--- src/rtl/icache_refill_ctrl.sv ---
// ---------------------------------------------------------------------------
// icache_refill_ctrl
//
// Instruction-cache refill sequencer in the CPU clock domain. When the I-cache
// misses, it sends one critical-word-first line request to the AXI read
// engine. It then pops the returning 64-bit beats from the read port of the
// cross-domain data FIFO. Each beat is written into the line fill buffer at
// its wrapped beat index, and the critical (first) beat is also forwarded to
// fetch. If fetch is redirected mid-refill, the rest of the burst is drained
// and discarded so the FIFO is left empty for the next refill.
//
// Ports
//   cpu_clk, cpu_reset           clock, asynchronous active-high reset
//   miss_valid_i/addr_i/ready_o  miss request handshake (byte address)
//   ar_valid_o/addr_o/ready_i    line request to the AXI read engine
//   fifo_rd_en_o/data_i/empty_i  show-ahead data FIFO read port
//   fill_we_o/idx_o/data_o       one beat write into the line fill buffer
//   fill_done_o                  last beat of the line (same cycle as fill_we_o)
//   fill_addr_o                  line-aligned address of the line being filled
//   crit_valid_o/data_o          one-cycle critical beat forward to fetch
//   flush_i                      fetch redirect, abandon current refill
//   busy_o                       refill in progress
// ---------------------------------------------------------------------------
module icache_refill_ctrl #(
  parameter int ADDR_W     = 39,
  parameter int LINE_BEATS = 8,
  localparam int IDX_W     = $clog2(LINE_BEATS)
) (
  input  logic              cpu_clk,
  input  logic              cpu_reset,
  input  logic              miss_valid_i,
  input  logic [ADDR_W-1:0] miss_addr_i,
  output logic              miss_ready_o,
  output logic              ar_valid_o,
  output logic [ADDR_W-1:0] ar_addr_o,
  input  logic              ar_ready_i,
  output logic              fifo_rd_en_o,
  input  logic [63:0]       fifo_rd_data_i,
  input  logic              fifo_rd_empty_i,
  output logic              fill_we_o,
  output logic [IDX_W-1:0]  fill_idx_o,
  output logic [63:0]       fill_data_o,
  output logic              fill_done_o,
  output logic [ADDR_W-1:0] fill_addr_o,
  output logic              crit_valid_o,
  output logic [63:0]       crit_data_o,
  input  logic              flush_i,
  output logic              busy_o
);

  localparam logic [1:0] S_IDLE  = 2'd0;
  localparam logic [1:0] S_REQ   = 2'd1;
  localparam logic [1:0] S_DATA  = 2'd2;
  localparam logic [1:0] S_DRAIN = 2'd3;

  // Beat counter is one bit wider than the index so a full line is countable.
  localparam logic [IDX_W:0] LAST_CNT = (IDX_W+1)'(LINE_BEATS - 1);
  localparam logic [IDX_W:0] CNT_ONE  = (IDX_W+1)'(1);

  logic [1:0]        state_q, state_d;
  // Beat-granular address of the miss (byte offset within a beat dropped).
  logic [ADDR_W-4:0] addr_q, addr_d;
  logic [IDX_W:0]    cnt_q, cnt_d;
  logic              discard_q, discard_d;

  logic              fill_we_q, fill_we_d;
  logic [IDX_W-1:0]  fill_idx_q, fill_idx_d;
  logic [63:0]       fill_data_q, fill_data_d;
  logic              fill_done_q, fill_done_d;
  logic              crit_valid_q, crit_valid_d;
  logic [63:0]       crit_data_q, crit_data_d;

  logic [IDX_W-1:0]  crit_idx;
  logic              pop;
  logic              last_pop;

  // Byte offset within a beat is irrelevant to a line refill.
  logic              unused_addr_bits;
  assign unused_addr_bits = ^miss_addr_i[2:0];

  assign crit_idx = addr_q[IDX_W-1:0];

  // Combinational handshake outputs, all forced low while not in the owning state.
  assign miss_ready_o = (state_q == S_IDLE) & ~flush_i & ~cpu_reset;
  assign ar_valid_o   = (state_q == S_REQ);
  assign ar_addr_o    = {addr_q, 3'b000};
  assign fifo_rd_en_o = ((state_q == S_DATA) | (state_q == S_DRAIN)) & ~fifo_rd_empty_i;
  assign busy_o       = (state_q != S_IDLE);
  assign fill_addr_o  = {addr_q[ADDR_W-4:IDX_W], {(IDX_W+3){1'b0}}};

  assign pop      = fifo_rd_en_o;
  assign last_pop = pop & (cnt_q == LAST_CNT);

  always_comb begin
    state_d      = state_q;
    addr_d       = addr_q;
    cnt_d        = cnt_q;
    discard_d    = discard_q;
    fill_we_d    = 1'b0;
    fill_done_d  = 1'b0;
    crit_valid_d = 1'b0;
    fill_idx_d   = fill_idx_q;
    fill_data_d  = fill_data_q;
    crit_data_d  = crit_data_q;

    case (state_q)
      S_IDLE: begin
        if (miss_valid_i && miss_ready_o) begin
          addr_d    = miss_addr_i[ADDR_W-1:3];
          cnt_d     = '0;
          discard_d = 1'b0;
          state_d   = S_REQ;
        end
      end

      S_REQ: begin
        // The request cannot be withdrawn once raised; a redirect only
        // marks the burst for discard.
        if (flush_i) begin
          discard_d = 1'b1;
        end
        if (ar_ready_i) begin
          state_d = (discard_q || flush_i) ? S_DRAIN : S_DATA;
        end
      end

      S_DATA: begin
        if (pop) begin
          cnt_d = cnt_q + CNT_ONE;
          if (!flush_i) begin
            fill_we_d   = 1'b1;
            // Critical-word-first order: index wraps modulo the line.
            fill_idx_d  = crit_idx + cnt_q[IDX_W-1:0];
            fill_data_d = fifo_rd_data_i;
            if (cnt_q == '0) begin
              crit_valid_d = 1'b1;
              crit_data_d  = fifo_rd_data_i;
            end
            if (last_pop) begin
              fill_done_d = 1'b1;
              state_d     = S_IDLE;
            end
          end
        end
        // A beat popped in the flush cycle still counts toward the burst.
        if (flush_i) begin
          state_d = last_pop ? S_IDLE : S_DRAIN;
        end
      end

      S_DRAIN: begin
        if (pop) begin
          cnt_d = cnt_q + CNT_ONE;
          if (last_pop) begin
            state_d = S_IDLE;
          end
        end
      end

      default: begin
        state_d = S_IDLE;
      end
    endcase
  end

  always_ff @(posedge cpu_clk or posedge cpu_reset) begin
    if (cpu_reset) begin
      state_q      <= S_IDLE;
      addr_q       <= '0;
      cnt_q        <= '0;
      discard_q    <= 1'b0;
      fill_we_q    <= 1'b0;
      fill_idx_q   <= '0;
      fill_data_q  <= '0;
      fill_done_q  <= 1'b0;
      crit_valid_q <= 1'b0;
      crit_data_q  <= '0;
    end else begin
      state_q      <= state_d;
      addr_q       <= addr_d;
      cnt_q        <= cnt_d;
      discard_q    <= discard_d;
      fill_we_q    <= fill_we_d;
      fill_idx_q   <= fill_idx_d;
      fill_data_q  <= fill_data_d;
      fill_done_q  <= fill_done_d;
      crit_valid_q <= crit_valid_d;
      crit_data_q  <= crit_data_d;
    end
  end

  assign fill_we_o    = fill_we_q;
  assign fill_idx_o   = fill_idx_q;
  assign fill_data_o  = fill_data_q;
  assign fill_done_o  = fill_done_q;
  assign crit_valid_o = crit_valid_q;
  assign crit_data_o  = crit_data_q;

endmodule
--- config.mk ---
export PLATFORM = asap7
export DESIGN_NAME = icache_refill_ctrl
export DESIGN_NICKNAME = d
export VERILOG_FILES = /design/src/rtl/icache_refill_ctrl.sv
export SDC_FILE = /design/constraint.sdc
export NUM_CORES = 1
export LEC_CHECK = 0
export BUFFER_PORTS_ARGS = -buffer_cell BUFx2_ASAP7_75t_R
export CAP_MARGIN = 30
export CORE_MARGIN = 0.5
export CORE_UTILIZATION = 30
export CORNER = TC
export DETAILED_ROUTE_END_ITERATION = 12
export GPL_TIMING_DRIVEN = 0
export PLACE_DENSITY = 0.63
export SLEW_MARGIN = 20
export SYNTH_ARGS = -nofsm -noshare
export SYNTH_HDL_FRONTEND = slang
export SYNTH_SLANG_ARGS = --single-unit
--- constraint.sdc ---
# times in ps, capacitances in fF
create_clock -name cpu_clk -period 1640 [get_ports cpu_clk]
set_clock_uncertainty 20 [all_clocks]
set_input_delay 492 -clock cpu_clk [delete_from_list [all_inputs] [get_ports cpu_clk]]
set_output_delay 492 -clock cpu_clk [all_outputs]
set_load 2 [all_outputs]
==> results of run 1 <==
routing by layer:
metal / vias up / share of wire
M5: 0 / 0.043
M4: 163 / 0.13
M3: 611 / 0.44
M1: 3231 / -
M7: - / 0
M2: 4581 / 0.39
M6: 0 / 0
placed cells by master (no fill, tap or decap), types with 3 or more instances in the layout:
master | netlist | layout
OR2x2 | 130 | 130
INVx1 | 180 | 179
AO21x1 | 7 | 7
TIEHIx1 | 1 | 177
OA21x2 | 167 | 167
BUFx3 | 11 | 11
INVx3 | 0 | 5
DFFASRHQNx1 | 177 | 177
AND2x2 | 6 | 6
TIELOx1 | 1 | 9
BUFx24 | 0 | 3
BUFx2 | 62 | 375
INVx2 | 3 | 3
BUFx10 | 0 | 16
OR3x1 | 3 | 3
INVx5 | 0 | 4
NAND2x1 | 38 | 38
BUFx8 | 0 | 3
BUFx12f | 6 | 6
power breakdown:
group          internal, W  switching (W)  total, W
Combinational     0.000152       0.000129  0.000281
Sequential        0.000203      0.0000224  0.000225
Clock            0.0000526      0.0000498  0.000102
Total             0.000407       0.000201  0.000608
worst register-to-register path, stage by stage (launching register included):
cell and delay (ps):
DFFASRHQNx1 83, OR4x1 68, INVx2 36, NAND2x2 15, INVx2 14, BUFx12f 24, BUFx12f 24, OR2x2 20
OA21x2 21
through the flow:
step,hold WS (ps),setup TNS (ps),power [W],cell area [um2]
3_3_place_gp,44.0,-189,0.000509,153
4_1_cts,45.0,0,0.000613,159
5_1_grt,47.2,0,0.000631,159
3_5_place_dp,45.3,0,0.000510,155
6_report,44.3,0,0.000608,159
2_1_floorplan,40.4,0,0.000419,126
area by class of cell:
cell class | count | area [um2]
fill | 1943 | 230
sequential | 177 | 67.1
multi-input combinational | 370 | 35.5
timing repair buffer | 316 | 24.4
tie | 186 | 8.14
inverter | 183 | 8.09
buffer | 79 | 7.06
tap | 146 | 4.26
clock buffer | 21 | 3.97
clock inverter | 11 | 0.977
worst max path at each step:
stage / end / slack (ps) / start
3_3_place_gp: miss_ready_o / -189 / cpu_reset
2_1_floorplan: miss_ready_o / 11 / cpu_reset
4_1_cts: miss_ready_o / 496 / cpu_reset
6_report: miss_ready_o / 499 / cpu_reset
5_1_grt: miss_ready_o / 491 / cpu_reset
3_5_place_dp: miss_ready_o / 498 / cpu_reset
registers in the layout (all words and copies together), names as in the netlist:
name and cells:
cnt_q 4, addr_q 36, state_q 2, fill_we_o 1
fill_done_o 1, discard_q 1, crit_data_o 64, fill_idx_o 3
fill_data_o 64, crit_valid_o 1
cells by family after synthesis:
kind of cell / after synthesis
buffers and inverters: 262
AND/OR/NAND/NOR: 186
AO/OA/AOI/OAI: 181
flip-flops: 177
XOR/XNOR: 2
other: 2
adder cells (fa/ha/maj): 1
==> out/qor.yml, run 1 <==
maxSlewHeadroom: 0.768
p_leak_nw: 130
synth_comb_area_leader: "compound AO/OA/AOI/OAI gates"
r2r-start: "state_q[1]"
drt-m2-wl_um: 1080
yosysSeqAreaShare: 0.570
fin_util: 0.409
chipHeight_um: 20.8
numPlacedInstances: 1457
reg2reg_depth: 8
layout_setup_ws_ps: 499
synth_area_leaders: "DFFASRHQNx1 57%, OA21x2 14%, OR2x2 9.7%"
synth_flop_cell: "DFFASRHQNx1"
grt-ovfl-total: 0
drive_above_1_share: 0.549
crit_buf_inv: 4
critical_path_cell_count: 5
arrival_ps: 629
final_nets: 1440
port-buffer-count: 312
drt_iter0_drc: 127
antenna_cells: 0
cts_resized: 0
hp-class: "flip-flop to flip-flop"
synth_simple_gate_area_frac: 0.139
hold_depth: 1
grt_start_max_net_pins: 48
synth_top_area_cell: "DFFASRHQNx1"
synth_cells: 811
setup_viol: 0
postCtsSetupBuffers: 0
grt_pass1_vias: 8227
rsz0062_at_grt: "false"
drc_errors: 0
grt_first_pass_wirelength_um: 4280
grt_util_m4: 0.0423
vias_per_cell: 5.77
synth-xor-area-share: 0.00272
fmax_mhz: 876
synth-seq-cells: 177
syn-cell-area_um2: 118
cp_max_fo: 29
worstMarginPinSlew_ps: 74.4
cpPeakStageDelay_ps: 34
startpoint_type: "input port"
required_ps: 1128
fin_cells: 1489
critPathKind: "input port to output port"
post-synth-top-count-cell: "INVx1"
cap_violations: 0
ctsRootBufferMaster: "BUFx4"
hpwlAfterDp_um: 2130
worstHoldEndpoint: "cnt_q[3]"
finalCriticalPeriod_ps: 1141
wl_per_cell_um: 1.89
h-tree-depth: 4
start_util: 0.302
status: "finished clean"
drt_wl_total_um: 2810
yosysWarnings: 1
synthArstFlopShare: 1.00
pre_cts_slack_ps: 498
holdBufCountCts: 0
avgSynthCellArea_um2: 0.145
syn_to_final_growth_pct: 35.4
dr.pass1.iters: 2
crit_family: "buffers and inverters"
m2_usage: 0.181
worstHoldStart: "cnt_q[3]"
regToRegEndpoint: "crit_data_o[35]"
clock_latency_ps: 87
io_pins: 325
drv_slew: 0
synth_adder_area_share: 0.00173
end_kind: "output port"
synth_compound_area_frac: 0.158
num_vias: 8586
numCtsBuffers: 17
drtAntennaViolNets: 0
clock-sinks: 177
grt-busiest-layer: "M2"
cts_tree: "built"
num_rows: 73
worstPathCellList: "BUFx2, INVx4, BUFx16f, AND4x1, BUFx2"
path_clk_slew_ps: 16
synth_cell_types: 28
synth_top_area_share: 0.570
clock_tree.buffer_depth: 2
irDropWorstVdd_mv: 0.890
critical_path.most_common_cell: "BUFx2"
min_period_over_period: 0.696
hold_viol: 0
wl_m4_um: 379
synth_common_cells: "180 x INVx1, 177 x DFFASRHQNx1, 167 x OA21x2, 130 x OR2x2, 62 x BUFx2"
r2r_setup_slack_ps: 1296
dieArea_um2: 433
core-area_um2: 390
grt_use_total: 0.0793
slowest_stage: "AND4x1"
gr-usage-m3: 0.144
wl_m3_um: 1230
die_w_um: 20.8
gp_congestion: 0.592
power.density_nw_per_um2: 3810
Power figures use the tool's default switching activity.
==> run 2: changes to the inputs <==
clock period = 1060 ps   (was 1640 ps; I/O delays follow)
==> run 2 against run 1 <==
  * Die area stayed put
  * Critical path type unchanged
  * Worst setup slack got worse by 230 ps
  * Count of clock-buffer cells in the layout rose by 2
  * Total power increased by 54%
  * Flip-flop and latch count is the same
  * Combinational power grew 54%
  * Via count increased by 0.48%
  * First-iteration DRC count down 4.7%
==> out/qor.yml, run 2 (same netlist as run 1, synthesis figures left out) <==
multiInputGateArea_um2: 35.5  # unchanged
numCtsBuffers: 17  # unchanged
worstPathCellList: "BUFx2, INVx6, BUFx24, AND4x1, BUFx2"
switchingPower_w: 0.000307  # +53%
arrival_ps: 449  # -180 ps
drv_slew: 0  # unchanged
worstSetupStartpoint: "cpu_reset"
setup_viol: 0  # unchanged
crit_buf_inv: 4  # unchanged
drt_wl_total_um: 2770  # -1.6%
final_common_cell: "BUFx2"
layout_common_cells: "378 x BUFx2, 179 x INVx1, 177 x DFFASRHQNx1, 177 x TIEHIx1, 167 x OA21x2"
holdBufCountCts: 0  # unchanged
irDropWorstVdd_mv: 1.37  # +54%
drtAntennaViolNets: 0  # unchanged
final_area_um2: 159  # -0.33%
path_clk_slew_ps: 17  # about the same
syn_to_final_growth_pct: 34.9
cap_violations: 0  # unchanged
wl_m4_um: 390  # +2.9%
drt_iter0_drc: 121  # -4.7%
p_comb_frac: 0.464  # +0.002
critPathKind: "input port to output port"
cts_resized: 0  # unchanged
m2_usage: 0.178  # -0.00323
cpPeakStageDelay_ps: 33  # about the same
die_w_um: 20.8  # unchanged
chipHeight_um: 20.8  # unchanged
grt_use_total: 0.0779  # -0.00139
hold_depth: 1  # unchanged
ctsRootBufferMaster: "BUFx4"
required_ps: 722  # -406 ps
antenna_cells: 0  # unchanged
dr.pass1.iters: 4  # +2
final-seq-area_um2: 67.1  # unchanged
status: "finished clean"
sw_frac_of_total: 0.328  # -0.00202
slowest_stage: "AND4x1"
grt_pass1_vias: 8147  # -0.97%
dpl_cell_area_um2: 154  # -0.19%
crit_family: "buffers and inverters"
hp-class: "flip-flop to flip-flop"
fin_util: 0.408  # -0.00135
vias_per_cell: 5.80  # +0.61%
clock_tree.buffer_depth: 2  # unchanged
dieArea_um2: 433  # unchanged
grt_start_max_net_pins: 60  # +25%
drt-m2-wl_um: 1070  # -1.3%
gp_congestion: 0.597  # +0.90%
grt-busiest-layer: "M2"
finalCriticalPeriod_ps: 787
worstHoldStart: "cnt_q[3]"
tns_ps: 0  # unchanged
grt_first_pass_wirelength_um: 4240  # -0.98%
clkPwrFrac: 0.165  # -0.003
r2r_setup_slack_ps: 716  # -580 ps
core-area_um2: 390  # unchanged
cts_tree: "built"
drive_above_1_share: 0.548  # -0.000673
worstMarginPinSlew_ps: 113  # +39.1 ps
cp_max_fo: 55  # +90%
critical_path.most_common_cell: "BUFx2"
num_rows: 73  # unchanged
startpoint_type: "input port"
min_period_over_period: 0.742
clock_latency_ps: 86  # about the same
end_kind: "output port"
port-buffer-count: 312  # unchanged
gr-usage-m3: 0.141  # -0.00284
power.density_nw_per_um2: 5890  # +54%
rsz0062_at_grt: "false"
seq_power_share: 0.372  # +0.002
grt-ovfl-total: 0  # unchanged
hold_slack_ps: 43.7  # -0.626 ps
fillerInstances: 1953  # +0.51%
hpwlAfterDp_um: 2100  # -1.2%
clock-sinks: 177  # unchanged
h-tree-depth: 4  # unchanged
fmax_mhz: 1270
r2r-start: "state_q[1]"
drc_errors: 0  # unchanged
grt_util_m4: 0.0437  # +0.00144
reg2reg_depth: 8  # unchanged
start_util: 0.302  # unchanged
final_nets: 1439  # -0.069%
io_pins: 325  # unchanged
wl_m3_um: 1200  # -2.4%
wl_per_cell_um: 1.86  # -1.4%
maxSlewHeadroom: 0.645  # -0.122
num_vias: 8627  # +0.48%
p_int_w: 0.000629  # +54%
critical_path_cell_count: 5  # unchanged
postCtsSetupBuffers: 0  # unchanged
p_leak_nw: 130  # -0.62%
hold_viol: 0  # unchanged
run 2: changes by cell type in the layout (fill, tap and decap cells not counted):
cell,previous run,this run
BUFx8,3,1
INVx5,4,2
BUFx16f,1,0
BUFx2,375,378
BUFx10,16,17
INVx3,5,4
run 2: area by class of cell:
cell class / count / area share
Sequential cell: 177 / 0.422
Multi-Input combinational cell: 370 / 0.223
Timing Repair Buffer: 315 / 0.151
Tie cell: 186 / 0.0512
Inverter: 183 / 0.0511
Buffer: 79 / 0.0444
Tap cell: 146 / 0.0268
Clock buffer: 23 / 0.0254
Clock inverter: 8 / 0.00422
run 2: worst paths after layout:
| path | to |
|---|---|
| worst min register to register | cnt_q[3] |
| worst max-delay path | miss_ready_o |
| min in group asynchronous | addr_q[20] |
| worst min-delay path | cnt_q[3] |
| max in group asynchronous | fill_data_o[30] |
| worst max register to register | crit_data_o[49] |
run 2: per-layer routing:
metal,share of wire,up-vias
M3,0.43,599
M5,0.039,0
M4,0.14,152
M1,-,3228
M6,0,0
M7,0,-
M2,0.39,4648
run 2: worst reg2reg max path: stages (launching register included):
cell and delay, ps:
DFFASRHQNx1 83, OR4x1 65, INVx2 34, NAND2x2 15, INVx2 14, BUFx12f 23, BUFx12f 27, OR2x2 22
OA21x2 21
run 2: power groups by stage:
stage,Clock (W),Combinational [W],Sequential [W]
6_report,0.000154,0.000434,0.000348
5_1_grt,0.000162,0.000455,0.000352
4_1_cts,0.000157,0.000438,0.000348
3_5_place_dp,0,0.000436,0.000353
3_3_place_gp,0,0.000432,0.000354
2_1_floorplan,0,0.000297,0.000349
run 2: metrics by stage:
step / worst slack [ps] / power, W / std cells
after floorplan: 68.3 / 0.000647 / 995
after global placement: -50.6 / 0.000785 / 1453
after detailed placement: 271 / 0.000788 / 1456
after CTS: 270 / 0.000943 / 1487
after global routing: 264 / 0.000970 / 1487
final: 273 / 0.000936 / 1487
==> run 3: changes to the inputs <==
clock period = 725 ps   (was 1060 ps; I/O delays follow)
==> run 3 against run 2 <==
  * Register-to-register slack worse by 340 ps
  * Largest power group unchanged
  * Flip-flop and latch count stayed put
  * Sequential share of layout area hardly changed
  * Final cell count stayed put
  * Critical endpoint unchanged
  * Final area hardly changed
  * Total power is 48% higher
  * Die area stayed put
  * Worst setup slack worse by 180 ps
  * Largest cell class unchanged
  * Worst hold slack worse by 0.46 ps
  * Core utilization hardly changed
  * Sequential power is 46% higher
==> out/qor.yml, run 3 (same netlist as run 1, synthesis figures left out) <==
layout_common_cells: "375 x BUFx2, 179 x INVx1, 177 x DFFASRHQNx1, 177 x TIEHIx1, 167 x OA21x2"
required_ps: 488  # -234 ps
seq_power_share: 0.367  # -0.005
startpoint_type: "input port"
clock-sinks: 177  # unchanged
cp_max_fo: 63  # +15%
pre_cts_slack_ps: 87.6  # -183 ps
cts_resized: 0  # unchanged
wl_per_cell_um: 1.89  # +1.7%
vias_per_cell: 5.80  # about the same
fillerInstances: 1960  # +0.36%
grt_first_pass_wirelength_um: 4320  # +1.9%
grt_pass1_vias: 8226  # +0.97%
hp-class: "flip-flop to flip-flop"
drt_iter0_drc: 193  # +60%
start_util: 0.302  # unchanged
cap_violations: 0  # unchanged
tns_ps: 0  # unchanged
critPathKind: "input port to output port"
drtAntennaViolNets: 0  # unchanged
drt-m2-wl_um: 1070  # about the same
grt_start_max_net_pins: 64  # +6.7%
setup_viol: 0  # unchanged
gp_congestion: 0.604  # +1.2%
sw_frac_of_total: 0.328  # about the same
drive_above_1_share: 0.548  # unchanged
clock_latency_ps: 87  # about the same
min_period_over_period: 0.868
r2r-start: "state_q[1]"
dr.pass1.iters: 3  # -1
final_common_cell: "BUFx2"
path_clk_slew_ps: 17  # about the same
numCtsBuffers: 17  # unchanged
multiInputGateArea_um2: 35.5  # unchanged
grt-ovfl-total: 0  # unchanged
io_pins: 325  # unchanged
drv_slew: 0  # unchanged
port-buffer-count: 312  # unchanged
final-seq-area_um2: 67.1  # unchanged
clock_tree.buffer_depth: 2  # unchanged
ctsRootBufferMaster: "BUFx4"
drc_errors: 0  # unchanged
worstSetupStartpoint: "cpu_reset"
final_nets: 1438  # -0.069%
hold_slack_ps: 43.3  # -0.459 ps
p_int_w: 0.000932  # +48%
hpwlAfterDp_um: 2120  # +0.90%
rsz0062_at_grt: "false"
h-tree-depth: 4  # unchanged
core-area_um2: 390  # unchanged
p_leak_nw: 130  # +0.14%
layout_setup_ws_ps: 95.9  # -177 ps
drt_wl_total_um: 2810  # +1.7%
postCtsSetupBuffers: 0  # unchanged
num_vias: 8621  # -0.070%
switchingPower_w: 0.000455  # +48%
num_rows: 73  # unchanged
wl_m3_um: 1240  # +3.2%
fmax_mhz: 1590
finalCriticalPeriod_ps: 629
holdBufCountCts: 0  # unchanged
clkPwrFrac: 0.176  # +0.011
worstMarginPinSlew_ps: 140  # +26.2 ps
syn_to_final_growth_pct: 35.0  # about the same
dieArea_um2: 433  # unchanged
worstHoldStart: "cnt_q[3]"
p_comb_frac: 0.457  # -0.007
grt_use_total: 0.0803  # +0.00245
die_w_um: 20.8  # unchanged
cts_tree: "built"
fin_util: 0.408  # about the same
antenna_cells: 0  # unchanged
chipHeight_um: 20.8  # unchanged
end_kind: "output port"
status: "finished clean"
maxSlewHeadroom: 0.563  # -0.0819
power.density_nw_per_um2: 8720  # +48%
arrival_ps: 392  # -57 ps
wl_m4_um: 394  # +1.0%
irDropWorstVdd_mv: 1.80  # +32%
hold_viol: 0  # unchanged
-- run 3: cell types whose count changed in the layout (fill, tap and decap cells not counted), sizes merged --
| cell | change |
|---|---|
| INV | +1 |
| BUF | -1 |
-- run 3: worst max-delay path, cell delays in order --
cell and delay [ps]:
BUFx2 22, INVx6 30, BUFx24 48, AND4x1 36, BUFx2 23
-- run 3: final timing paths --
| kind | end | slack, ps | cells after the start |
|---|---|---|---|
| min | cnt_q[3] | 43 | 1 |
| max in group asynchronous | fill_data_o[37] | 441 | 3 |
| max | miss_ready_o | 96 | 5 |
| max reg2reg | crit_data_o[52] | 378 | 8 |
| min reg2reg | cnt_q[3] | 43 | 1 |
| min in group asynchronous | addr_q[13] | 124 | 2 |
-- run 3: through the flow --
stage                     power, W  std cells  instance area (um2)
after global placement     0.00115       1453                  153
after floorplan           0.000945        995                  126
after global routing       0.00144       1487                  159
after CTS                  0.00140       1487                  159
after detailed placement   0.00115       1455                  154
final                      0.00139       1487                  159
-- run 3: layout make-up --
| class | count | share of cell area |
|---|---|---|
| multi-input cells | 370 | 0.223 |
| plain buffers | 79 | 0.0444 |
| inverters | 183 | 0.0511 |
| clock inverters | 9 | 0.00532 |
| tie cells | 186 | 0.0512 |
| well taps | 146 | 0.0268 |
| clock buffers | 23 | 0.0277 |
| flip-flops and latches | 177 | 0.422 |
| repair buffers | 314 | 0.149 |
-- run 3: power by group through the flow --
stage	Combinational, W	Clock, W	Sequential (W)
floorplan	0.000435	0	0.000510
global route	0.000665	0.000258	0.000515
CTS	0.000639	0.000249	0.000509
detailed placement	0.000636	0	0.000516
global placement	0.000631	0	0.000516
finish	0.000634	0.000245	0.000509
-- run 3: per-layer routing --
metal	up-vias	global-route usage	share of wire
M2	4619	0.178	0.38
M3	618	0.145	0.44
M6	0	0	0
M7	-	0	0
M4	157	0.0507	0.14
M5	0	0.0257	0.039
M1	3227	-	-
